===== config.mk =====
export PLATFORM = asap7
export DESIGN_NAME = zxbus_responder_flat
export DESIGN_NICKNAME = d
export VERILOG_FILES = /design/src/rtl/zxbus_responder_if.sv /design/src/rtl/zxbus_responder.sv /design/src/flat_wrapper.sv
export SDC_FILE = /design/constraint.sdc
export NUM_CORES = 1
export LEC_CHECK = 0
export BUFFER_PORTS_ARGS = -buffer_cell BUFx2_ASAP7_75t_R
export CAP_MARGIN = 20
export CORE_UTILIZATION = 51
export CORNER = BC
export CTS_CLUSTER_DIAMETER = 30
export CTS_CLUSTER_SIZE = 40
export DETAILED_ROUTE_END_ITERATION = 16
export PLACE_DENSITY = 0.71
export SLEW_MARGIN = 15
export SYNTH_ARGS = -nofsm -noshare
export SYNTH_HDL_FRONTEND = slang
export SYNTH_SLANG_ARGS = --single-unit

===== constraint.sdc =====
# times in ps, capacitances in fF
create_clock -name fclk -period 230 [get_ports fclk]
set_clock_uncertainty 15 [all_clocks]
set_input_delay 11.5 -clock fclk [delete_from_list [all_inputs] [get_ports fclk]]
set_output_delay 11.5 -clock fclk [all_outputs]
set_load 3 [all_outputs]

===== src/rtl/zxbus_responder_if.sv =====
// rtl/zxbus_responder_if.sv - ZX-bus I/O signal bundle between a Z80-side master and the responder
//
// Ports (signals):
//   iorq_n, m1_n, rd_n, wr_n  Z80 strobes, driven by master, asynchronous to fclk
//   a[15:0]                   Z80 address, stable while iorq_n is low
//   d_in[7:0]                 data bus as seen by the device
//   d_out[7:0], d_oe          read data and its output enable, driven by responder
//   iorqge                    port-claimed indication, driven by responder
//   wait_n                    Z80 WAIT_n, 1 = released, driven by responder
interface zxbus_responder_if;
    logic        iorq_n;
    logic        m1_n;
    logic        rd_n;
    logic        wr_n;
    logic [15:0] a;
    logic [7:0]  d_in;
    logic [7:0]  d_out;
    logic        d_oe;
    logic        iorqge;
    logic        wait_n;

    modport master (
        output iorq_n, m1_n, rd_n, wr_n, a, d_in,
        input  d_out, d_oe, iorqge, wait_n
    );

    modport slave (
        input  iorq_n, m1_n, rd_n, wr_n, a, d_in,
        output d_out, d_oe, iorqge, wait_n
    );
endinterface


===== src/rtl/zxbus_responder.sv =====
// rtl/zxbus_responder.sv - ZX-bus I/O port responder with IORQGE claim, WAIT_n stretch and 4-entry register file
//
// Parameters:
//   PORT_LO      low address byte selecting the device
//   WAIT_CYCLES  fclk cycles WAIT_n is held low per claimed cycle (0..15)
// Ports:
//   fclk   system clock
//   rst_n  asynchronous active-low reset
//   bus    zxbus_responder_if.slave: Z80 strobes/address/data in, d_out/d_oe/iorqge/wait_n out
// Register map (index a[9:8]): R0..R2 read/write, R3 read-only count of accepted writes to R0..R2.
module zxbus_responder #(
    parameter logic [7:0] PORT_LO     = 8'h57,
    parameter int         WAIT_CYCLES = 2
) (
    input  logic              fclk,
    input  logic              rst_n,
    zxbus_responder_if.slave  bus
);

    localparam logic [3:0] CNT_LOAD = (WAIT_CYCLES > 0) ? 4'(WAIT_CYCLES - 1) : 4'd0;

    typedef enum logic [2:0] {
        S_IDLE,
        S_DECODE,
        S_WAIT,
        S_ACCESS,
        S_HOLD,
        S_MISS
    } state_t;

    state_t      state, state_nxt;

    logic [1:0]  iorq_q, m1_q, rd_q, wr_q;
    logic        iorq_s, m1_s, rd_s, wr_s;
    logic [1:0]  fill;
    logic        armed;

    logic [3:0]  cnt, cnt_nxt;
    logic [7:0]  d_out, d_out_nxt;
    logic        d_oe, d_oe_nxt;
    logic        iorqge, iorqge_nxt;
    logic        wait_n, wait_n_nxt;
    logic [7:0]  r0, r1, r2, r0_nxt, r1_nxt, r2_nxt;
    logic [7:0]  wcount, wcount_nxt;

    logic        hit;
    logic [1:0]  idx;
    logic [7:0]  rd_data;
    logic        unused_addr;

    assign iorq_s = iorq_q[1];
    assign m1_s   = m1_q[1];
    assign rd_s   = rd_q[1];
    assign wr_s   = wr_q[1];

    assign hit         = (bus.a[7:0] == PORT_LO);
    assign idx         = bus.a[9:8];
    assign unused_addr = ^bus.a[15:10];

    always_comb begin
        rd_data = wcount;
        case (idx)
            2'd0:    rd_data = r0;
            2'd1:    rd_data = r1;
            2'd2:    rd_data = r2;
            default: rd_data = wcount;
        endcase
    end

    // Synchronizers plus arming. The stages reset to 1, which says nothing about
    // the real bus, so arming waits until `fill` shows the pipeline holds sampled
    // data; a cycle already running at reset release is then never claimed.
    always_ff @(posedge fclk or negedge rst_n) begin
        if (!rst_n) begin
            iorq_q <= 2'b11;
            m1_q   <= 2'b11;
            rd_q   <= 2'b11;
            wr_q   <= 2'b11;
            fill   <= 2'b00;
            armed  <= 1'b0;
        end else begin
            iorq_q <= {iorq_q[0], bus.iorq_n};
            m1_q   <= {m1_q[0], bus.m1_n};
            rd_q   <= {rd_q[0], bus.rd_n};
            wr_q   <= {wr_q[0], bus.wr_n};
            fill   <= {fill[0], 1'b1};
            if (fill[1] && iorq_s) begin
                armed <= 1'b1;
            end
        end
    end

    always_ff @(posedge fclk or negedge rst_n) begin
        if (!rst_n) begin
            state  <= S_IDLE;
            cnt    <= 4'd0;
            d_out  <= 8'd0;
            d_oe   <= 1'b0;
            iorqge <= 1'b0;
            wait_n <= 1'b1;
            r0     <= 8'd0;
            r1     <= 8'd0;
            r2     <= 8'd0;
            wcount <= 8'd0;
        end else begin
            state  <= state_nxt;
            cnt    <= cnt_nxt;
            d_out  <= d_out_nxt;
            d_oe   <= d_oe_nxt;
            iorqge <= iorqge_nxt;
            wait_n <= wait_n_nxt;
            r0     <= r0_nxt;
            r1     <= r1_nxt;
            r2     <= r2_nxt;
            wcount <= wcount_nxt;
        end
    end

    always_comb begin
        state_nxt  = state;
        cnt_nxt    = cnt;
        d_out_nxt  = d_out;
        d_oe_nxt   = d_oe;
        iorqge_nxt = iorqge;
        wait_n_nxt = wait_n;
        r0_nxt     = r0;
        r1_nxt     = r1;
        r2_nxt     = r2;
        wcount_nxt = wcount;

        case (state)
            S_IDLE: begin
                // INTA (m1 low) never leaves IDLE
                if (armed && !iorq_s && m1_s) begin
                    state_nxt = S_DECODE;
                end
            end
            S_DECODE: begin
                if (hit && m1_s) begin
                    iorqge_nxt = 1'b1;
                    if (WAIT_CYCLES > 0) begin
                        state_nxt  = S_WAIT;
                        wait_n_nxt = 1'b0;
                        cnt_nxt    = CNT_LOAD;
                    end else begin
                        state_nxt = S_ACCESS;
                    end
                end else begin
                    state_nxt = S_MISS;
                end
            end
            S_WAIT: begin
                if (cnt == 4'd0) begin
                    state_nxt  = S_ACCESS;
                    wait_n_nxt = 1'b1;
                end else begin
                    cnt_nxt = cnt - 4'd1;
                end
            end
            S_ACCESS: begin
                state_nxt = S_HOLD;
                // read has priority when both strobes are low
                if (!rd_s) begin
                    d_out_nxt = rd_data;
                    d_oe_nxt  = 1'b1;
                end else if (!wr_s && idx != 2'd3) begin
                    case (idx)
                        2'd0:    r0_nxt = bus.d_in;
                        2'd1:    r1_nxt = bus.d_in;
                        default: r2_nxt = bus.d_in;
                    endcase
                    wcount_nxt = wcount + 8'd1;
                end
            end
            S_HOLD: begin
                if (iorq_s) begin
                    state_nxt  = S_IDLE;
                    iorqge_nxt = 1'b0;
                    d_oe_nxt   = 1'b0;
                end
            end
            S_MISS: begin
                iorqge_nxt = 1'b0;
                d_oe_nxt   = 1'b0;
                if (iorq_s) begin
                    state_nxt = S_IDLE;
                end
            end
            default: begin
                state_nxt = S_IDLE;
            end
        endcase
    end

    assign bus.d_out  = d_out;
    assign bus.d_oe   = d_oe;
    assign bus.iorqge = iorqge;
    assign bus.wait_n = wait_n;

endmodule


===== src/flat_wrapper.sv =====
// flat-port wrapper written by rule: the top's interface ports become plain ports
module zxbus_responder_flat 
#(
    parameter logic [7:0] PORT_LO     = 8'h57,
    parameter int         WAIT_CYCLES = 2
)
  (fclk, rst_n, bus_iorq_n, bus_m1_n, bus_rd_n, bus_wr_n, bus_a, bus_d_in, bus_d_out, bus_d_oe, bus_iorqge, bus_wait_n);
  zxbus_responder_if bus_i ();
  input  logic fclk;
  input  logic rst_n;
  input wire logic [$bits(bus_i.iorq_n)-1:0] bus_iorq_n;
  input wire logic [$bits(bus_i.m1_n)-1:0] bus_m1_n;
  input wire logic [$bits(bus_i.rd_n)-1:0] bus_rd_n;
  input wire logic [$bits(bus_i.wr_n)-1:0] bus_wr_n;
  input wire logic [$bits(bus_i.a)-1:0] bus_a;
  input wire logic [$bits(bus_i.d_in)-1:0] bus_d_in;
  output wire logic [$bits(bus_i.d_out)-1:0] bus_d_out;
  output wire logic [$bits(bus_i.d_oe)-1:0] bus_d_oe;
  output wire logic [$bits(bus_i.iorqge)-1:0] bus_iorqge;
  output wire logic [$bits(bus_i.wait_n)-1:0] bus_wait_n;
  assign bus_i.iorq_n = bus_iorq_n;
  assign bus_i.m1_n = bus_m1_n;
  assign bus_i.rd_n = bus_rd_n;
  assign bus_i.wr_n = bus_wr_n;
  assign bus_i.a = bus_a;
  assign bus_i.d_in = bus_d_in;
  assign bus_d_out = bus_i.d_out;
  assign bus_d_oe = bus_i.d_oe;
  assign bus_iorqge = bus_i.iorqge;
  assign bus_wait_n = bus_i.wait_n;
  zxbus_responder #(.PORT_LO(PORT_LO), .WAIT_CYCLES(WAIT_CYCLES)) u_core (.fclk(fclk), .rst_n(rst_n), .bus(bus_i));
endmodule

; ---- Word level (Yosys, flattened, before mapping)
; Index checks and enable logic that the tools add are counted.
[classes]
n_reduce_logical = 25
mux = 17
addsub = 2
n_eq_ne = 16
bitwise = 2
[ops]
columns = cell, n
row1 = $pmux W8 S3, 1
row2 = $reduce_and A3 Y1, 6
row3 = $pmux W3 S5, 1
row4 = $mux W3, 4
row5 = $reduce_and A4 Y1, 3
row6 = $ne A2 B1 Y1 const B, 5
row7 = $add A8 B1 Y8 const B, 1
row8 = $eq A8 B7 Y1 const B, 1
row9 = $mux W4, 2
row10 = $pmux W4 S2, 1
row11 = $eq A3 B2 Y1 const B, 2
row12 = $eq A3 B3 Y1 const B, 2
row13 = $ne A2 B2 Y1 const B, 3
row14 = $pmux W1 S3, 2
row15 = $reduce_bool A3 Y1, 2
row16 = $logic_and A1 B1 Y1, 5
row17 = $mux W1, 5
row18 = $logic_not A4 Y1, 1
row19 = $reduce_or A2 Y1, 2
row20 = $sub A4 B1 Y4 const B, 1
row21 = $eq A3 B1 Y1 const B, 1
row22 = $logic_not A3 Y1, 1
row23 = $eq A2 B1 Y1 const B, 1
row24 = $eq A2 B2 Y1 const B, 1
row25 = other kinds (6), 8
[word_totals]
wordCells = 78
output_inout_bits = 11
input_bits = 30
register_bits = 61

; ---- Longest topological paths before layout
; Gate-level depths: netlist (run 1).
[logic_depth]
ltp_word = 5
depth_mapped = 6
ltp_nobuf = 4

; ---- Least setup slack after synthesis (run 1)
; Ideal clock, no wire load.
[synth_timing]
path_type = register to register
from = register u_core.state[2]
to = register u_core.wcount[6]
required_ps = 200.3
path_stages_with_launch = 7
synth_period_minus_slack_ps = 198.5
path_slack_ps = 31.5
arrival_ps = 168.8
n_path_buf = 2
setup_time_ps = 14.7
cell_sequence = DFFASRHQNx1 -> BUFx4f -> INVx1 -> OR3x2 -> BUFx6f -> OR4x1 -> XOR2x2
[synth_between]
elab_chain_cells = 2
[synth_lines]
columns = item, line_no
row1 = from (decl), zxbus_responder.sv:31  ; state_t state, state_nxt;
row2 = from (signal assigned), zxbus_responder.sv:106  ; state <= state_nxt;
row3 = $eq A3 B2 Y1, zxbus_responder.sv:131  ; case (state)
row4 = $reduce_and A3 Y1 (no source line), n/a
row5 = to (signal assigned), zxbus_responder.sv:115  ; wcount <= wcount_nxt;
row6 = to (decl), zxbus_responder.sv:44  ; logic [7:0] wcount, wcount_nxt;
; Every way passes these cells.
; A chain may end at the register's enable or synchronous reset.

; ---- Worst setup path in the final report (run 1)
[layout_timing]
from = register u_core.state[0]
to = register u_core.r1[0]
[layout_between]
elab_chain_cells = 2
[layout_lines]
columns = item, line_no
row1 = $eq A3 B2 Y1, zxbus_responder.sv:131
row2 = $reduce_and A4 Y1 (no source line), n/a
row3 = to (signal assigned), zxbus_responder.sv:113  ; r1 <= r1_nxt;
row4 = to (decl), zxbus_responder.sv:43  ; logic [7:0] r0, r1, r2, r0_nxt, r1_nxt, r2_nxt;
; Every way passes these cells.

==> metrics.yaml, run 1 <==
detailed_routing:
  dr.pass1.iters: 2
  viasPerCell: 6.063
  vias: 3159
  drtAntennaViolNets: 0
  drc: 0
  routed_wl_microns: 811
  post_drt_wl_per_cell_microns: 1.557
  drtIter0Drc: 70
logic_synthesis:
  ys_types: 32
  seq_area_frac_synth_pct: 52.46
  synth.avg_cell_area_sq_um: 0.1494
  ys.flop_type: "DFFASRHQNx1"
  yosysWarnings: 1
  synth-seq-cells: 61
  async_flop_share_pct: 100.0
  syn_inst: 295
  syn_area_sq_um: 44.08
outcome:
  outcome: "complete, no violations"
place:
  dp_cells: 451
  port_buffers: 34
  hpwlAfterDp_microns: 560.2
  place.gp.congestion: 0.5705
  placed_cell_area_sq_um: 50.71
  place_ws_ps: 26.43
critical_path:
  end_kind: "flop"
  crit_slowest_cell: "DFFASRHQNx1"
  critical-path-max-stage-delay_ps: 58
  cp_data_required_time_ps: 247
  worst-path-max-fanout: 9
  path_cells: "INVx1 > AND5x2 > NAND2x1 > OA21x2 > BUFx2"
  worstSetupPathType: "reg -> reg"
  cp-start-kind: "flop"
  crit_arrival_ps: 232
global_route:
  grt_pass1_vias: 3016
  grt_pass1_wl_microns: 1378
  grt_overflow: 0
  grt_max_degree: 33
  grt_use_total_pct: 8.535
sta:
  tightest_slew_ps: 68.48
  final-hold-violation-count: 0
  fin_crit_sh_pct: 93.58
  relSlewSlack_pct: 78.60
  grt_setup_unrepaired: "false"
  setup_violations: 0
  timing.hold.ws_ps: 1.340
  setup_tns_ps: 0
  slew_violations: 0
  fin_ws_ps: 14.77
  fin_crit_ps: 215.2
  max_freq_ghz: 4.646
power:
  power_density_nw_per_um2: 13750
  p_total_uw: 774.7
  max-vdd-ir-drop_mv: 3.847
  p_leak_nw: 29.19
clock_network:
  clockBufferDepth: 2
  cts-root-buf: "BUFx2"
  clock_latency_ps: 44
  cts.clk_slew.worst_paths_ps: 23
  ctsHoldBuffers: 55
  h-tree-depth: 3
  numClockSinks: 61
  cts_buffers: 9
  post_cts.resized_instances: 0
  tritoncts: "built"
  cts_setup_buffers: 0
min_path:
  min_path_type: "in -> async"
cells_and_area:
  drive_above_1_share_pct: 38.85
  final_nets: 479
  fillers: 479
  fin_area_sq_um: 56.35
  syn2layout_area_growth_pct: 27.85
  n_antenna_cell: 0
  finalNonFillerCells: 521
  final_util_pct: 66.48
flow_run:
  maxCapViolCount: 0
die:
  ios: 41
  initial_core_util_pct: 51.99
  dieHeight_microns: 11.30
  coreArea_sq_um: 84.77
  fp-row-count: 34
  fp.dieArea_sq_um: 127.6
  fp.dieW_microns: 11.30
[worst paths after layout]
kind | from | to | slack, ps | depth (start not counted)
max in group asynchronous | rst_n | u_core.iorq_q[0] | 156 | 5
setup / recovery | u_core.state[0] | u_core.r1[0] | 15 | 5
hold reg to reg | u_core.wr_q[0] | u_core.wr_q[1] | 14 | 1
setup reg to reg | u_core.state[0] | u_core.r1[0] | 15 | 5
hold / removal | rst_n | u_core.cnt[2] | 1 | 5
min in group fclk | bus_a[9] | u_core.bus.d_out[2] | 1 | 4
[cells in the mapped netlist, types with 2 or more instances]
cell type	count	share of area (%)
AND2x2	17	3.4
OA211x2	5	1.3
OA222x2	2	0.79
INVx1	53	5.3
OR5x1	5	1.3
OR3x1	17	3.4
OR4x1	12	2.8
BUFx2	10	1.7
BUFx6f	2	0.66
AND5x1	2	0.53
OAI21x1	5	1.3
AND4x1	4	0.93
OR2x2	4	0.79
AO21x1	18	3.6
AOI21x1	7	1.9
AO222x2	4	1.6
DFFASRHQNx1	61	52
OA21x2	22	5.1
NAND2x1	14	2.8
XOR2x2	7	2.5
NOR2x1	2	0.40
AND3x1	12	2.4
[critical path, delay by kind of cell (launching register included)]
kind / cells / cell delay (ps)
buffers and inverters: 2 / 36
flip-flops: 1 / 58
AND/OR/NAND/NOR: 2 / 67
AO/OA/AOI/OAI: 1 / 23
[per-layer routing]
layer / GRT usage (%) / wire (microns)
M2: 20.62 / 309
M3: 16.29 / 392
M4: 2.422 / 83
M5: 2.882 / 26
M6: 0 / 0
M7: 0 / 0
[registers in the layout, indices dropped and copies added (netlist names), 2 cells and up]
name,count
u_core.iorq_q,2
u_core.cnt,4
u_core.fill,2
u_core.r0,8
u_core.wr_q,2
u_core.r2,8
u_core.wcount,8
u_core.r1,8
u_core.m1_q,2
u_core.bus.d_out,8
u_core.state,3
u_core.rd_q,2
[layout by cell type (no fill, tap or decap), drive strengths merged, types with 12 or more instances in the layout]
cell type,n
TIEHI,62
AO21,18
DFFASRHQN,61
AND2,18
OA21,22
AND3,12
BUF,109
INV,55
OR3,18
NAND2,14
OR4,12
[logic make-up (layout without fill, tap and decap cells)]
family                    after synthesis  in the layout  share of synthesized area, %
and+or+nand+nor                        93             93                         20.24
other                                   1             62                       0.09924
DFF                                    61             61                         52.46
buffers and inverters                  67            164                         8.038
AOI/OAI and AO/OA                      66             66                         16.61
xor gates and xnor gates                7              7                         2.547
[report_power, final]
group	internal [mW]	switching, mW
registers	0.294	0.0196
logic	0.0673	0.0963
clock network	0.154	0.144
total	0.515	0.260
[area by class of cell]
cell class,instances,area (sq um),share of cell area (%)
Sequential cell,61,23.12,41.03
Multi-Input combinational cell,166,17.36,30.82
Timing Repair Buffer,96,7.217,12.81
Tie cell,62,2.712,4.812
Inverter,53,2.318,4.114
Tap cell,68,1.983,3.519
Clock buffer,13,1.473,2.613
Clock inverter,2,0.1604,0.2846
(Power assumes the default switching activity.)
==> run 2: changes to the inputs <==
- CTS_BUF_LIST: unset -> BUFx8_ASAP7_75t_R
==> run 2 against run 1 <==
  * Final cell count is 2.7% lower
  * Non-clock buffer count decreased by 14
  * Power rose by 9.9%
  * Maximum frequency up 0.56%
  * First-iteration DRC count shrank 11%
  * Die area unchanged
==> metrics.yaml, run 2 (same netlist as run 1, synthesis figures left out) <==
power:
  clkPwrFrac_pct: 43.9  # was 38.5%
  power_density_nw_per_um2: 15230  # was 13750 nW/um^2
  p_seq_share_pct: 37.1  # was 40.4%
  p_int_uw: 584.5  # was 514.7 uW
  swShare_pct: 31.33  # was 33.55%
  max-vdd-ir-drop_mv: 5.132  # was 3.847 mV
  power_frac_comb_pct: 19.0  # was 21.1%
  switching_power_uw: 266.7  # was 259.9 uW
  p_leak_nw: 28.95  # was 29.19 nW
detailed_routing:
  post_drt_wl_per_cell_microns: 1.586  # was 1.557 microns
  viasPerCell: 6.166  # was 6.063
  routed_wl_microns: 804  # was 811 microns
  drtIter0Drc: 62  # was 70
  drc: 0  # unchanged
  vias: 3126  # was 3159
  dr.pass1.iters: 3  # was 2
  drtAntennaViolNets: 0  # unchanged
die:
  fp.dieW_microns: 11.30  # unchanged
  fp.dieArea_sq_um: 127.6  # unchanged
  dieHeight_microns: 11.30  # unchanged
  coreArea_sq_um: 84.77  # unchanged
  ios: 41  # unchanged
  initial_core_util_pct: 51.99  # unchanged
  fp-row-count: 34  # unchanged
sta:
  tightest_slew_ps: 67.94  # was 68.48 ps
  fin_crit_sh_pct: 93.06  # was 93.58%
  slew_violations: 0  # unchanged
  setup_tns_ps: 0  # unchanged
  relSlewSlack_pct: 78.77  # was 78.60%
  final-hold-violation-count: 0  # unchanged
  grt_setup_unrepaired: "false"  # unchanged
  setup_violations: 0  # unchanged
  max_freq_ghz: 4.672  # was 4.646 GHz
  fin_crit_ps: 214.0  # was 215.2 ps
critical_path:
  crit_arrival_ps: 225  # was 232 ps
  cp_data_required_time_ps: 241  # was 247 ps
  r2r_setup_slack_ps: 16  # was 15 ps
  rr_worst_depth: 5  # unchanged
  cp-start-kind: "flop"  # unchanged
  worst-path-max-fanout: 9  # unchanged
  rr_startpoint: "u_core.state[0]"  # unchanged
  worstSetupPathType: "reg -> reg"  # unchanged
  reg2reg_to: "u_core.r1[0]"  # unchanged
  end_kind: "flop"  # unchanged
global_route:
  grt_max_degree: 33  # unchanged
  grt_pass1_wl_microns: 1352  # was 1378 microns
  grt_overflow: 0  # unchanged
  grt_pass1_vias: 2973  # was 3016
  grt_use_total_pct: 8.444  # was 8.535%
clock_network:
  numClockSinks: 61  # unchanged
  ctsHoldBuffers: 41  # was 55
  cts_setup_buffers: 0  # unchanged
  clockBufferDepth: 2  # unchanged
  h-tree-depth: 3  # unchanged
  cts-root-buf: "BUFx8"  # was BUFx2
  cts_buffers: 9  # unchanged
  clock_latency_ps: 39  # was 44 ps
  tritoncts: "built"  # unchanged
  cts.clk_slew.worst_paths_ps: 11  # was 23 ps
  post_cts.resized_instances: 0  # unchanged
cells_and_area:
  final_nets: 465  # was 479
  drive_above_1_share_pct: 36.90  # was 38.85%
  final_util_pct: 65.94  # was 66.48%
  fillers: 472  # was 479
  area.sequential_sq_um: 23.12  # unchanged
  layout_commonest_cell: "BUFx2"  # unchanged
  final_cell_mix: "75 x BUFx2, 62 x TIEHIx1, 61 x DFFASRHQNx1"  # was 98 x BUFx2, 62 x TIEHIx1, 61 x DFFASRHQNx1
  multiInputGateArea_sq_um: 17.36  # unchanged
  n_antenna_cell: 0  # unchanged
  syn2layout_area_growth_pct: 26.83  # was 27.85%
min_path:
  min_path_type: "in -> reg"  # was in -> async
  min_to: "u_core.r0[3]"
  min_from: "bus_d_in[3]"
  hold_depth: 4
place:
  hpwlAfterDp_microns: 560.2  # unchanged
  place.gp.congestion: 0.5705  # unchanged
  port_buffers: 34  # unchanged
flow_run:
  maxCapViolCount: 0  # unchanged
outcome:
  outcome: "complete, no violations"  # unchanged
[run 2: cell types whose count changed in the layout (fill, tap and decap cells not counted)]
cell / delta
BUFx2: -23
BUFx8: +9
BUFx12: -2
INVx2: +2
[run 2: cell type report]
type | count | share of cell area [%]
clock inverters | 4 | 0.4956
well taps | 68 | 3.547
tie cells | 62 | 4.851
repair buffers | 82 | 11.09
flip-flops and latches | 61 | 41.37
inverters | 53 | 4.147
multi-input cells | 166 | 31.06
clock buffers | 11 | 3.443
[run 2: power by group through the flow]
stage	logic, mW	registers (mW)	clock network, mW
after floorplan	0.122	0.318	0
after global placement	0.144	0.322	0
after detailed placement	0.145	0.322	0
after CTS	0.160	0.316	0.377
after global routing	0.169	0.317	0.389
final	0.161	0.316	0.374
[run 2: critical path, cell delays in order, from the launching register on]
cell         delay (ps)
DFFASRHQNx1          55
INVx1                24
AND5x2               36
NAND2x1              31
OA21x2               23
BUFx2                13
[run 2: routing by layer]
metal	vias to the layer above	wire length (microns)	track usage, %
M3	158	388	16.24
M7	-	0	0
M6	0	0	0
M2	1727	316	19.89
M1	1216	-	-
M4	25	73	2.712
M5	0	26	2.916
[run 2: stage by stage]
stage	instance area, sq um	worst slack (ps)	instances	hold WS (ps)	total power, mW
global route	55.90	10.02	507	0.02622	0.8756
finish	55.90	15.97	507	1.058	0.8512
global placement	50.71	26.50	451	-2.455	0.4657
floorplan	46.74	31.48	356	-29.29	0.4406
detailed placement	50.71	26.43	451	-2.391	0.4668
CTS	55.90	18.19	507	0.04425	0.8530
[run 2: worst max-delay path by stage]
stage                          from          endpoint  slack, ps  cells after the start
floorplan           u_core.state[2]  u_core.wcount[6]         31                      6
CTS                  u_core.rd_q[1]      u_core.r1[0]         18                      5
finish              u_core.state[0]      u_core.r1[0]         16                      5
detailed placement  u_core.state[0]      u_core.r2[2]         26                      4
global placement    u_core.state[0]      u_core.r2[4]         27                      4
global route        u_core.state[0]      u_core.r1[0]         10                      5
==> run 3: changes to the inputs <==
- BUFFER_PORTS_ARGS: -buffer_cell BUFx2_ASAP7_75t_R -> unset
- DONT_BUFFER_PORTS: unset -> 1
- PLACE_DENSITY: 0.71 -> 0.67
==> run 3 against run 2 <==
  * The flow now finishes with violations (negative hold slack)
  * Critical endpoint is now u_core.r1[4]
  * Clock power rose by 5.6%
  * Highest routed layer unchanged
  * Combinational power fell by 5%
  * Sequential share of layout area rose by 0.43 points
==> metrics.yaml, run 3 (same netlist as run 1, synthesis figures left out) <==
critical_path:
  crit_arrival_ps: 226  # was 225 ps
  cp.buffers_inverters: 3  # was 2
  end_kind: "flop"  # unchanged
  critical-path-max-stage-delay_ps: 56  # was 55 ps
  cp_data_required_time_ps: 241  # about the same
  worst-path-max-fanout: 9  # unchanged
  cp-start-kind: "flop"  # unchanged
  worstSetupPathType: "reg -> reg"  # unchanged
  crit_slowest_cell: "DFFASRHQNx1"  # unchanged
  crit_top_cell: "BUFx2"
  path_cells: "INVx1 > AND5x2 > AND3x1 > BUFx2 > AO21x1 > BUFx2"  # was INVx1 > AND5x2 > NAND2x1 > OA21x2 > BUFx2
  path_delay_family: "simple AND/OR/NAND/NOR gates"  # unchanged
power:
  p_leak_nw: 28.58  # was 28.95 nW
  max-vdd-ir-drop_mv: 4.586  # was 5.132 mV
  p_total_uw: 864.4  # was 851.2 uW
  power_density_nw_per_um2: 15620  # was 15230 nW/um^2
cells_and_area:
  area.sequential_sq_um: 23.12  # unchanged
  multiInputGateArea_sq_um: 17.36  # unchanged
  drive_above_1_share_pct: 35.65  # was 36.90%
  final_cell_mix: "69 x BUFx2, 62 x TIEHIx1, 61 x DFFASRHQNx1"  # was 75 x BUFx2, 62 x TIEHIx1, 61 x DFFASRHQNx1
  final_util_pct: 65.27  # was 65.94%
  final_nets: 457  # was 465
  fillers: 470  # was 472
  n_antenna_cell: 0  # unchanged
  fin_area_sq_um: 55.33  # was 55.90 sq um
  syn2layout_area_growth_pct: 25.54  # was 26.83%
  finalNonFillerCells: 500  # was 507
  layout_commonest_cell: "BUFx2"  # unchanged
detailed_routing:
  drc: 0  # unchanged
  viasPerCell: 6.264  # was 6.166
  routed_wl_microns: 834  # was 804 microns
  dr.pass1.iters: 3  # unchanged
  vias: 3132  # was 3126
  post_drt_wl_per_cell_microns: 1.668  # was 1.586 microns
  drtAntennaViolNets: 0  # unchanged
  drtIter0Drc: 78  # was 62
flow_run:
  maxCapViolCount: 0  # unchanged
global_route:
  grt_max_degree: 62  # was 33
  grt_pass1_vias: 2980  # was 2973
  grt_overflow: 0  # unchanged
  grt_pass1_wl_microns: 1353  # was 1352 microns
  grt_use_total_pct: 8.536  # was 8.444%
place:
  place_ws_ps: 26.97  # was 26.43 ps
  place.gp.congestion: 0.5688  # was 0.5705
  placed_cell_area_sq_um: 47.94  # was 50.71 sq um
  dp_cells: 415  # was 451
  port_buffers: 0  # was 34
  hpwlAfterDp_microns: 528.6  # was 560.2 microns
die:
  initial_core_util_pct: 51.99  # unchanged
  coreArea_sq_um: 84.77  # unchanged
  fp-row-count: 34  # unchanged
  fp.dieW_microns: 11.30  # unchanged
  ios: 41  # unchanged
  dieHeight_microns: 11.30  # unchanged
  fp.dieArea_sq_um: 127.6  # unchanged
clock_network:
  cts_buffers: 9  # unchanged
  cts_setup_buffers: 0  # unchanged
  clockBufferDepth: 2  # unchanged
  h-tree-depth: 3  # unchanged
  numClockSinks: 61  # unchanged
  clock_latency_ps: 39  # about the same
  cts.clk_slew.worst_paths_ps: 11  # about the same
  cts-root-buf: "BUFx8"  # unchanged
  post_cts.resized_instances: 0  # unchanged
  tritoncts: "built"  # unchanged
sta:
  slew_violations: 0  # unchanged
  timing.hold.ws_ps: -1.111  # was 1.058 ps
  setup_tns_ps: 0  # unchanged
  fin_crit_sh_pct: 93.64  # was 93.06%
  grt_setup_unrepaired: "false"  # unchanged
  fin_crit_ps: 215.4  # was 214.0 ps
  final-hold-violation-count: 2  # was 0
  tightest_slew_ps: 206.5  # was 67.94 ps
  setup_violations: 0  # unchanged
  relSlewSlack_pct: 35.48  # was 78.77%
  max_freq_ghz: 4.643  # was 4.672 GHz
  fin_ws_ps: 14.63  # was 15.97 ps
outcome:
  outcome: "finished, violations left"  # was complete, no violations
  violations: "negative hold slack"
min_path:
  min_path_type: "in -> async"  # was in -> reg
## run 3: where the power goes
group / total, mW / internal (mW) / leakage, nW / switching (mW)
combinational: 0.153 / 0.0594 / 19.9 / 0.0931
clock: 0.395 / 0.241 / 1.99 / 0.154
sequential: 0.317 / 0.297 / 6.74 / 0.0201
total: 0.864 / 0.598 / 28.6 / 0.267
## run 3: final cells by class
type / count / area share, %
Sequential cell: 61 / 41.79
Multi-Input combinational cell: 166 / 31.38
Timing Repair Buffer: 74 / 9.881
Tie cell: 62 / 4.901
Inverter: 53 / 4.190
Clock buffer: 12 / 3.794
Tap cell: 68 / 3.584
Clock inverter: 4 / 0.4743
## run 3: routing by layer
metal  global-route usage (%)  vias to the layer above  share of wire [%]  wire length, microns
M7                          0                        -                  0                     0
M6                          0                        0                  0                     0
M5                      2.714                        0                3.4                    28
M4                      2.648                       28                 10                    84
M3                      16.53                      162                 48                   397
M2                      20.23                     1741                 39                   323
M1                          -                     1201                  -                     -
## run 3: what timing repair did
item                                    4_1_cts  5_1_grt
hold buffers                                 66        3
hold endpoints to repair                    100        3
endpoints found under the setup margin        0        0
## run 3: path summary, 6_finish.rpt
| kind | from | slack (ps) | to | depth (start not counted) |
|---|---|---|---|---|
| setup / recovery | u_core.state[0] | 15 | u_core.r1[4] | 6 |
| hold / removal | rst_n | -1 | u_core.cnt[2] | 1 |
| setup reg to reg | u_core.state[0] | 15 | u_core.r1[4] | 6 |
| hold reg to reg | u_core.rd_q[0] | 16 | u_core.rd_q[1] | 1 |
| max in group asynchronous | rst_n | 124 | u_core.rd_q[0] | 1 |
| min in group fclk | bus_d_in[2] | 1 | u_core.r0[2] | 4 |
